<file path="src/rtl/cplm_pkg.sv">
// Shared definitions for the complement/load/clear register sequencer:
// op codes, FSM states and the register next-value rule.
package cplm_pkg;

  localparam logic [1:0] OP_HOLD = 2'b00;
  localparam logic [1:0] OP_CPL  = 2'b01;
  localparam logic [1:0] OP_LOAD = 2'b10;
  localparam logic [1:0] OP_CLR  = 2'b11;

  typedef enum logic [1:0] {
    ST_IDLE  = 2'd0,
    ST_ISSUE = 2'd1,
    ST_CHECK = 2'd2,
    ST_RESP  = 2'd3
  } state_e;

  // Value the register holds after one cycle in mode op; callers truncate to their width.
  function automatic logic [31:0] shadow_next(input logic [1:0] op,
                                              input logic [31:0] data,
                                              input logic [31:0] cur);
    case (op)
      OP_CPL:  return ~cur;
      OP_LOAD: return data;
      OP_CLR:  return '0;
      default: return cur;
    endcase
  endfunction

endpackage

</file>
<file path="src/rtl/cplm_cmd_fifo.sv">
// Synchronous command FIFO; full/empty derive only from registered pointers.
module cplm_cmd_fifo #(
  parameter int DW    = 6,
  parameter int DEPTH = 4
) (
  input  logic          clk,
  input  logic          rst_n,
  input  logic          push,
  input  logic [DW-1:0] push_data,
  input  logic          pop,
  output logic [DW-1:0] pop_data,
  output logic          full,
  output logic          empty
);

  localparam int AW = $clog2(DEPTH);

  logic [DW-1:0] mem [DEPTH];
  logic [AW:0]   wr_ptr;
  logic [AW:0]   rd_ptr;
  logic          do_push;
  logic          do_pop;

  // Extra pointer bit distinguishes full from empty when the indices match.
  assign full     = (wr_ptr[AW] != rd_ptr[AW]) && (wr_ptr[AW-1:0] == rd_ptr[AW-1:0]);
  assign empty    = (wr_ptr == rd_ptr);
  assign do_push  = push && !full;
  assign do_pop   = pop && !empty;
  assign pop_data = mem[rd_ptr[AW-1:0]];

  always_ff @(posedge clk or negedge rst_n) begin
    if (!rst_n) begin
      wr_ptr <= '0;
      rd_ptr <= '0;
    end else begin
      if (do_push) wr_ptr <= wr_ptr + 1'b1;
      if (do_pop)  rd_ptr <= rd_ptr + 1'b1;
    end
  end

  always_ff @(posedge clk) begin
    if (do_push) mem[wr_ptr[AW-1:0]] <= push_data;
  end

endmodule

</file>
<file path="src/rtl/cplm_reg_sequencer.sv">
// Command-side initiator for the 4-bit complement/load/clear register: issues one
// mode cycle per command, checks the readback against a shadow and returns it.
module cplm_reg_sequencer
  import cplm_pkg::*;
#(
  parameter int WIDTH      = 4,
  parameter int FIFO_DEPTH = 4
) (
  input  logic             clk,
  input  logic             rst_n,
  input  logic             cmd_valid,
  output logic             cmd_ready,
  input  logic [1:0]       cmd_op,
  input  logic [WIDTH-1:0] cmd_data,
  output logic             S1,
  output logic             S0,
  output logic [WIDTH-1:0] parallel_data,
  input  logic [WIDTH-1:0] reg_in,
  output logic             rsp_valid,
  input  logic             rsp_ready,
  output logic [WIDTH-1:0] rsp_data,
  output logic             rsp_err,
  output logic             err_sticky,
  input  logic             err_clr,
  output logic             busy,
  output logic [1:0]       dbg_state
);

  // Handshakes: a command transfers on a clk edge with cmd_valid && cmd_ready, a
  // response on a clk edge with rsp_valid && rsp_ready; rsp_* hold while stalled.

  state_e           state;
  logic [1:0]       op_q;
  logic [WIDTH-1:0] data_q;
  logic [WIDTH-1:0] shadow;
  logic [1:0]       sel_q;
  logic             fifo_full;
  logic             fifo_empty;
  logic             fifo_pop;
  logic [WIDTH+1:0] head;
  logic [1:0]       head_op;
  logic [WIDTH-1:0] head_data;

  assign head_op   = head[WIDTH+1:WIDTH];
  assign head_data = (head_op == OP_LOAD) ? head[WIDTH-1:0] : '0;
  assign fifo_pop  = (state == ST_IDLE) && !fifo_empty;
  assign cmd_ready = !fifo_full;
  assign busy      = (state != ST_IDLE) || !fifo_empty;
  assign dbg_state = state;
  assign S1        = sel_q[1];
  assign S0        = sel_q[0];

  cplm_cmd_fifo #(
    .DW    (WIDTH + 2),
    .DEPTH (FIFO_DEPTH)
  ) u_fifo (
    .clk       (clk),
    .rst_n     (rst_n),
    .push      (cmd_valid),
    .push_data ({cmd_op, cmd_data}),
    .pop       (fifo_pop),
    .pop_data  (head),
    .full      (fifo_full),
    .empty     (fifo_empty)
  );

  always_ff @(posedge clk or negedge rst_n) begin
    if (!rst_n) begin
      state         <= ST_IDLE;
      op_q          <= OP_HOLD;
      data_q        <= '0;
      shadow        <= '0;
      sel_q         <= 2'b00;
      parallel_data <= '0;
      rsp_valid     <= 1'b0;
      rsp_data      <= '0;
      rsp_err       <= 1'b0;
      err_sticky    <= 1'b0;
    end else begin
      // Register mode lines idle unless this edge starts an ISSUE cycle.
      sel_q         <= 2'b00;
      parallel_data <= '0;
      if (err_clr) err_sticky <= 1'b0;
      case (state)
        ST_IDLE: begin
          if (!fifo_empty) begin
            op_q          <= head_op;
            data_q        <= head_data;
            sel_q         <= head_op;
            parallel_data <= head_data;
            state         <= ST_ISSUE;
          end
        end
        ST_ISSUE: begin
          shadow <= WIDTH'(shadow_next(op_q, 32'(data_q), 32'(shadow)));
          state  <= ST_CHECK;
        end
        ST_CHECK: begin
          rsp_data  <= reg_in;
          rsp_err   <= (reg_in != shadow);
          rsp_valid <= 1'b1;
          if (reg_in != shadow) begin
            shadow     <= reg_in;
            err_sticky <= 1'b1;
          end
          state <= ST_RESP;
        end
        ST_RESP: begin
          if (rsp_ready) begin
            rsp_valid <= 1'b0;
            state     <= ST_IDLE;
          end
        end
        default: state <= ST_IDLE;
      endcase
    end
  end

endmodule

</file>
<file path="config.mk">
export PLATFORM = ihp-sg13g2
export DESIGN_NAME = cplm_reg_sequencer
export DESIGN_NICKNAME = d
export VERILOG_FILES = /design/src/rtl/cplm_pkg.sv /design/src/rtl/cplm_cmd_fifo.sv /design/src/rtl/cplm_reg_sequencer.sv
export SDC_FILE = /design/constraint.sdc
export NUM_CORES = 1
export LEC_CHECK = 0
export ABC_AREA = 1
export BUFFER_PORTS_ARGS = -buffer_cell sg13g2_buf_2
export CAP_MARGIN = 40
export CORE_MARGIN = 20
export CORE_UTILIZATION = 40
export CTS_CLUSTER_DIAMETER = 100
export DETAILED_ROUTE_END_ITERATION = 8
export PLACE_DENSITY = 0.65
export SLEW_MARGIN = 20
export SYNTH_ARGS = -nofsm -noshare
export SYNTH_HDL_FRONTEND = slang
export SYNTH_HIERARCHICAL = 1
export SYNTH_SLANG_ARGS = --single-unit
</file>
<file path="constraint.sdc">
create_clock -name clk -period 2.6 [get_ports clk]
set_input_delay 0.13 -clock clk [delete_from_list [all_inputs] [get_ports clk]]
set_output_delay 0.13 -clock clk [all_outputs]
set_load 0.03 [all_outputs]
</file>
### Yosys cells after proc, flatten, opt, wreduce, memory -nomap -nowiden

Memory sizes are Yosys's and may differ from the RTL's.
Index checks and enable logic that the tools add are counted.

* $add $sub $neg: 2
* eq/ne operators: 15
* mux-type cells: 18
* bitwise logic cells: 2
* reductions and logical operators: 15

Operators with widths (count)
* two-way mux 4 bit: 4
* case mux 4 bit (3 select lines): 1
* == test 2 bit, second input constant: 5
* two-way mux 2 bit: 4
* case mux 2 bit (4 select lines): 1
* case mux 4 bit (2 select lines): 1
* adder 3 x 1 -> 3 bit, second input constant: 2
* two-way mux 1 bit: 6
* != test 2 bit, second input constant: 3
* AND reduction 2 bit: 3
* nonzero test 2 bit: 3
* == test 2 x 1 -> 1 bit, second input constant: 2
* logical AND 1 bit: 4
* != test 4 x 1 -> 1 bit, second input constant: 1
* != test 4 bit: 1
* inverter 4 bit: 1
* == test 3 bit: 1
* AND reduction 3 bit: 1
* == test 2 bit: 1
* logical NOT 1 bit: 2
* logical NOT 2 bit: 1
* case mux 1 bit (2 select lines): 1
* logical OR 1 bit: 1
* != test 1 bit: 1
* inverter 1 bit: 1

* register bits after elaboration: 31
* RAM bits: 24
* input bits: 15
* output and inout port bits: 17
* word-level logic and storage cells: 65
* memories: 1

Memories
* u_fifo.mem: depth 4, width 6, read ports 1, clocked after memory_dff 0, write ports 1, line cplm_cmd_fifo.sv:18 `logic [DW-1:0] mem [DEPTH];`

### Longest topological paths before layout

Gate-level depths: netlist of run 1.

* depth in word-level cells: 6
* depth in mapped cells: 10
* depth with buffers taken out: 9

### Modules after synthesis

Netlist of run 1, hierarchy kept.

By module, submodules not included
* cplm_cmd_fifo: instances 1, cells an instance 188, area each 2886.7 um2, sequential area each 1469.7 um2
* cplm_reg_sequencer: instances 1, cells an instance 109, area each 1992.1 um2, sequential area each 1224.7 um2

### Worst setup path after synthesis of run 1

Ideal clock, no wire load.

* kind: flip-flop to flip-flop
* from: register u_fifo.wr_ptr[0]
* to: register state[0], in the netlist dbg_state[0]
* setup time: 0.120 ns
* data arrival time: 1.010 ns
* setup slack: 1.471 ns
* stages on the path, launching flop included: 7
* path buffers: 0
* path through: dfrbpq_1 xnor2_1 nand2_1 or2_1 inv_1 nand3_1 and2_1

* longest elaborated chain between the ends: 3

RTL lines
* start, declared: line cplm_cmd_fifo.sv:19 `logic [AW:0] wr_ptr;`
* start signal, assigned: line cplm_cmd_fifo.sv:36 `if (do_push) wr_ptr <= wr_ptr + 1'b1;`
* == test 3 bit: line cplm_cmd_fifo.sv:26 `assign empty = (wr_ptr == rd_ptr);`
* named net fifo_empty: line cplm_reg_sequencer.sv:38 `logic fifo_empty;`
* != test 2 bit (no line)
* AND reduction 2 bit (no line)
* end signal, assigned: line cplm_reg_sequencer.sv:69 `state <= ST_IDLE;`
* end signal, assigned: line cplm_reg_sequencer.sv:91 `state <= ST_ISSUE;`
* end signal, assigned: line cplm_reg_sequencer.sv:96 `state <= ST_CHECK;`
* end, declared: line cplm_reg_sequencer.sv:32 `state_e state;`

The timed path passes the listed nets, and every way through them passes these cells.
A chain may end at the register's enable or synchronous reset.

### Worst setup path after layout of run 1

* from: register u_fifo.wr_ptr[0]
* to: output cmd_ready

* longest elaborated chain between the ends: 3

RTL lines
* == test 2 bit: line cplm_cmd_fifo.sv:25 `assign full = (wr_ptr[AW] != rd_ptr[AW]) && (wr_ptr[AW-1:0] == rd_ptr[AW-1:0]);`
* logical AND 1 bit: line cplm_cmd_fifo.sv:25
* named net fifo_full: line cplm_reg_sequencer.sv:37 `logic fifo_full;`
* logical NOT 1 bit: line cplm_reg_sequencer.sv:47 `assign cmd_ready = !fifo_full;`
* end, declared: line cplm_reg_sequencer.sv:12 `output logic cmd_ready,`

The timed path passes the listed nets, and every way through them passes these cells.

==> results of run 1 <==
==> state kept, by name, indices dropped and copies added (netlist names) <==
signal,cells
data_q,4
parallel_data,4
u_fifo/wr_ptr,3
op_q,2
u_fifo/mem,24
rsp_valid,1
rsp_err,1
err_sticky,1
shadow,4
u_fifo/rd_ptr,3
sel_q,2
rsp_data,4
dbg_state,2
==> per-layer routing <==
metal | wire length (um) | up-vias | track usage
Metal5 | 0 | - | 0
Metal4 | 131 | 0 | 0
Metal3 | 3700 | 18 | 0.0847
Metal2 | 4240 | 913 | 0.125
Metal1 | - | 1151 | -
==> worst max-delay path: stages, from the launching register on <==
cell and delay, ns:
sg13g2_dfrbpq_1 0.28, sg13g2_xnor2_1 0.15, sg13g2_nand3_1 0.31, sg13g2_buf_1 0.19, sg13g2_inv_1 0.05, sg13g2_inv_1 0.03, sg13g2_buf_2 0.10
==> Yosys cell counts <==
library cell,number,area share
sg13g2_xor2_1,7,0.021
sg13g2_nand3_1,29,0.054
sg13g2_buf_1,1,0.0015
sg13g2_nor3_2,1,0.0033
sg13g2_nor2_1,6,0.0089
sg13g2_o21ai_1,14,0.026
sg13g2_inv_1,19,0.021
sg13g2_dfrbpq_1,55,0.55
sg13g2_nand2_1,86,0.13
sg13g2_buf_2,2,0.0037
sg13g2_and2_1,1,0.0019
sg13g2_tiehi,1,0.0015
sg13g2_nand2_2,3,0.0067
sg13g2_buf_4,1,0.0030
sg13g2_nor2b_2,3,0.0078
sg13g2_xnor2_1,4,0.012
sg13g2_nand2b_1,12,0.022
sg13g2_nand4_1,24,0.054
sg13g2_a21o_1,8,0.021
sg13g2_nor2_2,4,0.0089
sg13g2_buf_8,4,0.019
sg13g2_a22oi_1,4,0.0089
sg13g2_inv_4,2,0.0045
sg13g2_or2_1,1,0.0019
sg13g2_inv_2,5,0.0074
==> power by group through the flow <==
stage / clock (mW) / combinational [mW] / sequential [mW]
detailed placement: 0 / 1.03 / 1.85
finish: 0.305 / 1.02 / 1.83
CTS: 0.313 / 1.03 / 1.83
global placement: 0 / 1.01 / 1.84
floorplan: 0 / 0.751 / 1.87
global route: 0.340 / 1.14 / 1.86
==> kinds of logic after synthesis <==
logic type	Yosys count
other	1
AO/OA/AOI/OAI	26
buffers and inverters	34
AND/OR/NAND/NOR	170
flip-flops	55
XOR/XNOR	11
==> final cells by class <==
class / instances / area share
Clock inverter: 1 / 0.00100
Multi-Input combinational cell: 207 / 0.346
Timing Repair Buffer: 47 / 0.0730
Clock buffer: 9 / 0.0240
Tie cell: 24 / 0.0320
Sequential cell: 55 / 0.495
Inverter: 26 / 0.0297
==> metrics by stage <==
stage / total power [mW] / cells / hold slack, ns / area [um^2] / setup WS (ns)
finish: 3.16 / 369 / 0.0324 / 5450 / 1.13
floorplan: 2.63 / 320 / 0.211 / 5050 / 1.47
global route: 3.34 / 369 / 0.0107 / 5450 / 1.01
global placement: 2.85 / 359 / 0.276 / 5310 / 1.30
detailed placement: 2.87 / 359 / 0.271 / 5310 / 1.29
CTS: 3.17 / 369 / 0.0174 / 5450 / 1.12
==> final timing paths <==
check	start	to	slack (ns)	cells past startpoint
max	u_fifo/wr_ptr[0]	cmd_ready	1.13	6
min	err_clr	err_sticky	0.03	2
max reg2reg	u_fifo/rd_ptr[0]	data_q[3]	1.27	10
min reg2reg	u_fifo/mem[2][1]	u_fifo/mem[2][1]	0.30	2
max in group asynchronous	rst_n	u_fifo/rd_ptr[1]	1.99	3
min in group asynchronous	rst_n	rsp_data[1]	0.12	1
==> reports/results.ini, run 1 <==
[synthesis]
synthMuxAreaShare=0
synth_cell_type_count=25
largest_family_of_logic_cells_by_synthesized_area=simple AND/OR/NAND/NOR gates
synthXorXnorAreaFrac=0.0327
ys.warnings.count=4
area_fraction_in_compound_gates_after_synthesis=0.0558
syn_avg_cell_area_um2=16.4
synth-simple-area-share=0.297
synth.cell_area_um2=4880
synth-seq-cells=55
synth_cells=297
seq_area_frac_synth=0.552

[clock_network]
cts_post_setup_buffers_inserted=0
cts.clk_slew.worst_paths_ns=0.05
insertion_delay_ns=0.24
cts_htree_levels=3
post_cts_hold_buffer_count=0
clock_sinks=55
cts_root_buffer=sg13g2_buf_4
tritoncts=done
cts_inserted_buffers=9
clk_path_buf_depth=2
cts.repair.resized=0

[die]
die_area_um2=22600
initial_core_util=0.419
taps=0
die_height_um=150
die-width_um=150
io-pin-count=32
floorplan.rows=28
floorplan.core_area_um2=11600

[timing]
final.min_clock_period_ns=1.47
rsz0062_at_grt=false
report.final.setup_viol=0
slew_viol_final=0
pins_over_their_fanout_limit=0
fmax_mhz=679
fin_worst_skew_ns=0.00669
worst_pin_slew_ns=0.313
timing.slew.headroom=0.875
timing_hold_violations_final=0
layout_worst_path_cycle_share=0.567
timing.setup.tns_ns=0

[power]
power.density_cell_area_nw_per_um2=580
p_leak_nw=401
seq_power_share=0.580
power_frac_clock=0.097
p_comb_frac=0.324
switching_power_mw=0.958
vdd_ir_drop_max_mv=4.92
sw_frac_of_total=0.304
internal_mw=2.20

[placement]
buffer_ports.inserted=31
place_hpwl_um=6420
gp_congestion=0.493

[run_status]
run_status=complete, no violations

[layout]
layout.nets=385
mostFrequentLayoutCell=sg13g2_nand2_1
fillerInstances=735
multi_input_comb_area_um2=1880
drive_above_1_share=0.157
layout.area.seq_um2=2690
insertedDiodeCount=0
postLayoutCoreUtil=0.468
area_delta_synth_final_pct=11.6
layout.cells.most_common_list=86 x sg13g2_nand2_1, 55 x sg13g2_dfrbpq_1, 31 x sg13g2_buf_2

[critical_path]
cp-end-kind=primary output
worstSetupStartpointType=flip-flop
timing.setup.critical_path_class=reg -> out
worstPathRequired_ns=2.47
crit_path_max_fanout=8
crit_path_arrival_time_ns=1.34

[grt]
initial_antenna_violation_count=0
grtUsageTotal=0.0512
largest_net_degree_at_the_start_of_global_routing=9
grt_first_pass_wirelength_um=12900
grt_pass1_vias=2131
globalRouteOverflowTotal=0

[detailed_routing]
drt-wirelength-per-cell_um=21.9
vias=2082
detailedRoute.firstIterationViolations=98
routed_wl_um=8060
detail_route.first_pass.iterations=5
ant_nets=0
drc=0
drt-vias-per-instance=5.64

[worst_hold_path]
hp-class=in -> reg

[job]
max_cap_viol_count=0

Power figures use the tool's default switching activity.
==> inputs of run 2 (changes only) <==
- clock period: 2.6 -> 1.5 ns (I/O delays scaled with it)
==> reports/results.ini, run 2 (synthesized netlist as in run 1, its figures left out) <==
[run_status]
run_status=complete, no violations  ; unchanged

[die]
io-pin-count=32  ; unchanged
die_height_um=150  ; unchanged
floorplan.core_area_um2=11600  ; unchanged
die-width_um=150  ; unchanged
floorplan.rows=28  ; unchanged
taps=0  ; unchanged
initial_core_util=0.419  ; unchanged
die_area_um2=22600  ; unchanged

[detailed_routing]
metal3RoutedLength_um=3690  ; was 3700 um
routed_wl_um=8260  ; was 8060 um
ant_nets=0  ; unchanged
wl_metal4_um=39  ; was 131 um
drt-wirelength-per-cell_um=22.2  ; was 21.9 um
vias=2045  ; was 2082
drt-metal2-wl_um=4530  ; was 4240 um
drc=0  ; unchanged
detailedRoute.firstIterationViolations=112  ; was 98
drt-vias-per-instance=5.48  ; was 5.64
detail_route.first_pass.iterations=4  ; was 5

[layout]
layout.nets=389  ; was 385
drive_above_1_share=0.161  ; was 0.157
layout.cells.most_common_list=86 x sg13g2_nand2_1, 55 x sg13g2_dfrbpq_1, 33 x sg13g2_buf_2  ; was 86 x sg13g2_nand2_1, 55 x sg13g2_dfrbpq_1, 31 x sg13g2_buf_2
layout.area.seq_um2=2690  ; unchanged
mostFrequentLayoutCell=sg13g2_nand2_1  ; unchanged
postLayoutCoreUtil=0.472  ; was 0.468
multi_input_comb_area_um2=1880  ; unchanged
fillerInstances=727  ; was 735
insertedDiodeCount=0  ; unchanged
largest_register_ffs=24  ; unchanged
area_delta_synth_final_pct=12.5  ; was 11.6%

[clock_network]
clk_path_buf_depth=2  ; unchanged
cts.repair.resized=0  ; unchanged
cts_root_buffer=sg13g2_buf_4  ; unchanged
cts.clk_slew.worst_paths_ns=0.05  ; about the same
cts_inserted_buffers=9  ; unchanged
tritoncts=done  ; unchanged
cts_htree_levels=3  ; unchanged
insertion_delay_ns=0.23  ; was 0.24 ns
clock_sinks=55  ; unchanged

[timing]
timing_hold_violations_final=0  ; unchanged
rsz0062_at_grt=false  ; unchanged
fmax_mhz=746
layout_worst_path_cycle_share=0.894
pins_over_their_fanout_limit=0  ; unchanged
report.final.setup_viol=0  ; unchanged
timing.setup.tns_ns=0  ; unchanged
timing.slew.headroom=0.879  ; was 0.875
fin_worst_skew_ns=0.00477  ; was 0.00669 ns
slew_viol_final=0  ; unchanged
final.min_clock_period_ns=1.34
worst_pin_slew_ns=0.302  ; was 0.313 ns

[power]
vdd_ir_drop_max_mv=7.55  ; was 4.92 mV
power.density_cell_area_nw_per_um2=1000  ; was 580 nW/um^2
p_leak_nw=400  ; was 401 nW

[critical_path]
timing.setup.critical_path_class=reg -> reg  ; was reg -> out
critical_path.reg2reg.endpoint=data_q[3]  ; unchanged
crit_path_max_fanout=8  ; unchanged
crit_path_arrival_time_ns=1.46  ; was 1.34 ns
family_with_the_most_delay_on_the_worst_path=simple AND/OR/NAND/NOR gates  ; was buffers and inverters
worst_r2r_startpoint=u_fifo/rd_ptr[0]  ; unchanged
timing.reg2reg.setup_slack_ns=0.16  ; was 1.27 ns
timing.critical_path.cells=buf_1 > inv_1 > nand2b_1 > nand3_1 > nand3_1 > inv_1 > nor2_1 > nand3_1 > inv_2 > a21o_1  ; was xnor2_1 > nand3_1 > buf_1 > inv_1 > inv_1 > buf_2
crit_path_top_delay_cell=sg13g2_dfrbpq_1  ; was sg13g2_nand3_1
r2r_depth=10  ; unchanged
worstPathRequired_ns=1.62  ; was 2.47 ns
worst_path_largest_cell_delay_ns=0.24  ; was 0.31 ns
crit_path_frequent_cell=sg13g2_nand3_1  ; was sg13g2_inv_1
crit_buf_inv=4  ; unchanged
timing.critical_path.to=data_q[3]  ; was cmd_ready
worstSetupStartpointType=flip-flop  ; unchanged
cp-startpoint=u_fifo/rd_ptr[0]  ; was u_fifo/wr_ptr[0]
cp.depth=10  ; was 6
cp-end-kind=flip-flop  ; was primary output

[job]
max_cap_viol_count=0  ; unchanged

[placement]
buffer_ports.inserted=31  ; unchanged
place_hpwl_um=6560  ; was 6420 um
gp_congestion=0.493  ; about the same

[grt]
grt_pass1_vias=2097  ; was 2131
globalRouteOverflowTotal=0  ; unchanged
initial_antenna_violation_count=0  ; unchanged
largest_net_degree_at_the_start_of_global_routing=9  ; unchanged
grtUsageTotal=0.0522  ; was 0.0512
grt_first_pass_wirelength_um=13200  ; was 12900 um

[worst_hold_path]
hp-class=in -> reg  ; unchanged

==> run 2: cell types whose count changed in the layout (fill, tap and decap cells not counted), sizes merged <==
cell	change
buf	+3
dlygate4sd3	+1
==> run 2: worst min-delay path by stage <==
stage / start / endpoint / slack, ns / depth (start not counted)
after floorplan: err_clr / err_sticky / 0.16 / 1
after global placement: err_clr / err_sticky / 0.22 / 2
after detailed placement: err_clr / err_sticky / 0.22 / 2
after CTS: reg_in[2] / rsp_data[2] / 0.03 / 3
after global routing: reg_in[2] / rsp_data[2] / 0.03 / 3
final: reg_in[0] / rsp_data[0] / 0.04 / 3
==> run 2: power breakdown <==
| part | internal [mW] | switching (mW) |
|---|---|---|
| clock | 0.223 | 0.295 |
| sequential | 2.89 | 0.287 |
| combinational | 0.714 | 1.08 |
==> run 2: timing repair <==
item | CTS | global route
setup buffers | 1 | 0
setup endpoints to repair | 1 | 0
hold endpoints to repair | 1 | 0
hold buffers | 1 | 0
==> run 2: stage by stage <==
stage          instance area (um^2)  power [mW]  setup slack, ns  hold slack, ns  std cells
6_report                       5490        5.49            0.159          0.0400        373
5_1_grt                        5490        5.83          0.00155          0.0283        373
4_1_cts                        5490        5.53            0.158          0.0276        373
3_5_place_dp                   5330        5.00            0.188           0.225        361
3_3_place_gp                   5330        4.95            0.234           0.220        361
2_1_floorplan                  5050        4.55            0.371           0.156        320
==> run 2: worst min-delay path, delay by kind of cell <==
kind	cells	cell delay, ns
and+or+nand+nor	1	0.05
buffers and inverters	1	0.06
AOI/OAI and AO/OA	1	0.04
==> run 2: cell type report <==
class,count,share of cell area
inverter,26,0.0294
sequential,55,0.491
clock buffer,9,0.0238
multi-input combinational,207,0.343
clock inverter,1,0.000992
timing repair buffer,51,0.0800
tie,24,0.0317
==> run 2: metal layers <==
metal	vias up	share of wire	track usage
Metal5	-	0	0
Metal4	0	0.0047	0
Metal3	12	0.45	0.0861
Metal2	878	0.55	0.127
Metal1	1155	-	-
==> inputs of run 3 (changes only) <==
- CELL_PAD_IN_SITES_DETAIL_PLACEMENT: default -> 1
- CELL_PAD_IN_SITES_GLOBAL_PLACEMENT: default -> 2
- CORE_ASPECT_RATIO: default -> 0.6
- CORE_UTILIZATION: 40 -> 39
- PLACE_DENSITY: 0.65 -> 0.88
==> reports/results.ini, run 3 (synthesized netlist as in run 1, its figures left out) <==
[grt]
grtUsageTotal=0.0589  ; was 0.0522
initial_antenna_violation_count=0  ; unchanged
globalRouteOverflowTotal=0  ; unchanged
largest_net_degree_at_the_start_of_global_routing=9  ; unchanged
grt_pass1_vias=2381  ; was 2097
grt_first_pass_wirelength_um=15400  ; was 13200 um

[critical_path]
crit_path_max_fanout=8  ; unchanged
crit_path_arrival_time_ns=1.39  ; was 1.46 ns
crit_path_top_delay_cell=sg13g2_nor3_2  ; was sg13g2_dfrbpq_1
worst_path_largest_cell_delay_ns=0.26  ; was 0.24 ns
worstPathRequired_ns=1.56  ; was 1.62 ns
crit_buf_inv=2  ; was 4
timing.critical_path.cells=xnor2_1 > nand2_1 > or2_1 > inv_1 > nor3_2 > buf_1 > nand3_1 > nand2_1  ; was buf_1 > inv_1 > nand2b_1 > nand3_1 > nand3_1 > inv_1 > nor2_1 > nand3_1 > inv_2 > a21o_1
crit_path_frequent_cell=sg13g2_nand2_1  ; was sg13g2_nand3_1
worstSetupStartpointType=flip-flop  ; unchanged
cp-end-kind=flip-flop  ; unchanged
timing.reg2reg.setup_slack_ns=0.17  ; was 0.16 ns
r2r_depth=8  ; was 10
timing.setup.critical_path_class=reg -> reg  ; unchanged
family_with_the_most_delay_on_the_worst_path=simple AND/OR/NAND/NOR gates  ; unchanged
worst_r2r_startpoint=u_fifo/wr_ptr[0]  ; was u_fifo/rd_ptr[0]
critical_path.reg2reg.endpoint=u_fifo/rd_ptr[0]  ; was data_q[3]

[timing]
timing.setup.tns_ns=0  ; unchanged
fin_worst_skew_ns=0.00329  ; was 0.00477 ns
layout_worst_path_cycle_share=0.887  ; was 0.894
final.min_clock_period_ns=1.33  ; was 1.34 ns
timing.slew.headroom=0.873  ; was 0.879
rsz0062_at_grt=false  ; unchanged
fmax_mhz=752  ; was 746 MHz
report.final.setup_viol=0  ; unchanged
slew_viol_final=0  ; unchanged
pins_over_their_fanout_limit=0  ; unchanged
timing_hold_violations_final=0  ; unchanged
worst_pin_slew_ns=0.317  ; was 0.302 ns

[die]
taps=0  ; unchanged
io-pin-count=32  ; unchanged
floorplan.core_area_um2=12000  ; was 11600 um^2
floorplan.rows=22  ; was 28
die_height_um=127  ; was 150 um
die_area_um2=23400  ; was 22600 um^2
die-width_um=184  ; was 150 um
initial_core_util=0.407  ; was 0.419

[layout]
insertedDiodeCount=0  ; unchanged
drive_above_1_share=0.164  ; was 0.161
fillerInstances=824  ; was 727
layout.cells.most_common_list=86 x sg13g2_nand2_1, 55 x sg13g2_dfrbpq_1, 33 x sg13g2_buf_2  ; unchanged
multi_input_comb_area_um2=1890  ; was 1880 um^2
largest_register_ffs=24  ; unchanged
layout.nets=387  ; was 389
area_delta_synth_final_pct=13.7  ; was 12.5%
mostFrequentLayoutCell=sg13g2_nand2_1  ; unchanged
layout.area.seq_um2=2690  ; unchanged

[detailed_routing]
drc=0  ; unchanged
metal3RoutedLength_um=4790  ; was 3690 um
drt-vias-per-instance=5.77  ; was 5.48
vias=2139  ; was 2045
ant_nets=0  ; unchanged
detailedRoute.firstIterationViolations=81  ; was 112
routed_wl_um=9540  ; was 8260 um
detail_route.first_pass.iterations=4  ; unchanged
wl_metal4_um=56  ; was 39 um
drt-metal2-wl_um=4670  ; was 4530 um
drt-wirelength-per-cell_um=25.7  ; was 22.2 um

[clock_network]
cts_htree_levels=3  ; unchanged
cts_root_buffer=sg13g2_buf_8  ; was sg13g2_buf_4
clock_sinks=55  ; unchanged
cts_post_setup_buffers_inserted=0  ; was 1
clk_path_buf_depth=2  ; unchanged
tritoncts=done  ; unchanged
cts_inserted_buffers=9  ; unchanged
cts.clk_slew.worst_paths_ns=0.03  ; was 0.05 ns
insertion_delay_ns=0.18  ; was 0.23 ns

[worst_hold_path]
holdCritStartpoint=err_clr  ; was reg_in[0]
hold_path_depth=2  ; was 3
hold_path_end=err_sticky  ; was rsp_data[0]
hp-class=in -> reg  ; unchanged

[power]
vdd_ir_drop_max_mv=14.3  ; was 7.55 mV
power.density_cell_area_nw_per_um2=1050  ; was 1000 nW/um^2
p_leak_nw=394  ; was 400 nW
power_consumption_mw=5.85  ; was 5.49 mW

[placement]
gp_congestion=0.469  ; was 0.493
buffer_ports.inserted=31  ; unchanged
place_hpwl_um=7780  ; was 6560 um

[run_status]
run_status=complete, no violations  ; unchanged

[job]
max_cap_viol_count=0  ; unchanged

[run 3: changes by cell type in the layout (fill, tap and decap cells not counted)]
cell,change
sg13g2_buf_8,+9
sg13g2_dlygate4sd3_1,-1
sg13g2_buf_1,-1
sg13g2_nor2_2,+1
sg13g2_buf_4,-9
sg13g2_nor2_1,-1
[run 3: power by group]
part	internal [mW]	switching [mW]
clock network	0.444	0.345
logic	0.708	1.16
registers	2.89	0.301
total	4.05	1.81
[run 3: metrics by stage]
step | util | area (um^2) | cells | hold slack, ns | worst slack (ns)
floorplan | - | 5050 | 320 | 0.156 | 0.371
global placement | 0.445 | 5330 | 361 | 0.217 | 0.226
detailed placement | 0.445 | 5330 | 361 | 0.247 | 0.135
CTS | 0.463 | 5540 | 371 | 0.0536 | 0.122
global route | 0.463 | 5550 | 371 | 0.0536 | 0.0259
finish | 0.463 | 5550 | 371 | 0.0642 | 0.170
[run 3: worst max-delay path by stage]
stage                     slack, ns  cells after the start             start          endpoint
after global placement         0.23                      9  u_fifo/rd_ptr[1]         data_q[0]
after detailed placement       0.14                      9  u_fifo/rd_ptr[1]         data_q[1]
after floorplan                0.37                      6  u_fifo/wr_ptr[0]      dbg_state[0]
after global routing           0.03                      8  u_fifo/wr_ptr[0]  u_fifo/rd_ptr[0]
final                          0.17                      8  u_fifo/wr_ptr[0]  u_fifo/rd_ptr[0]
after CTS                      0.12                      9  u_fifo/rd_ptr[1]         data_q[1]
[run 3: cell type report]
cell class / count / area share
Sequential cell: 55 / 0.486
Multi-Input combinational cell: 207 / 0.340
Timing Repair Buffer: 49 / 0.0749
Clock buffer: 9 / 0.0383
Tie cell: 24 / 0.0314
Inverter: 26 / 0.0291
Clock inverter: 1 / 0.000981
[run 3: timing repair]
| item | CTS | global route |
|---|---|---|
| hold endpoints to repair | 0 | 0 |
| hold buffers | 0 | 0 |
| gates resized for setup | 0 | 1 |
| endpoints found under the setup margin | 0 | 4 |
[run 3: per-layer routing]
layer	global-route usage	vias up	share of wire
Metal1	-	1152	-
Metal2	0.130	964	0.49
Metal3	0.108	21	0.50
Metal4	0	2	0.0059
Metal5	0	-	0.0015
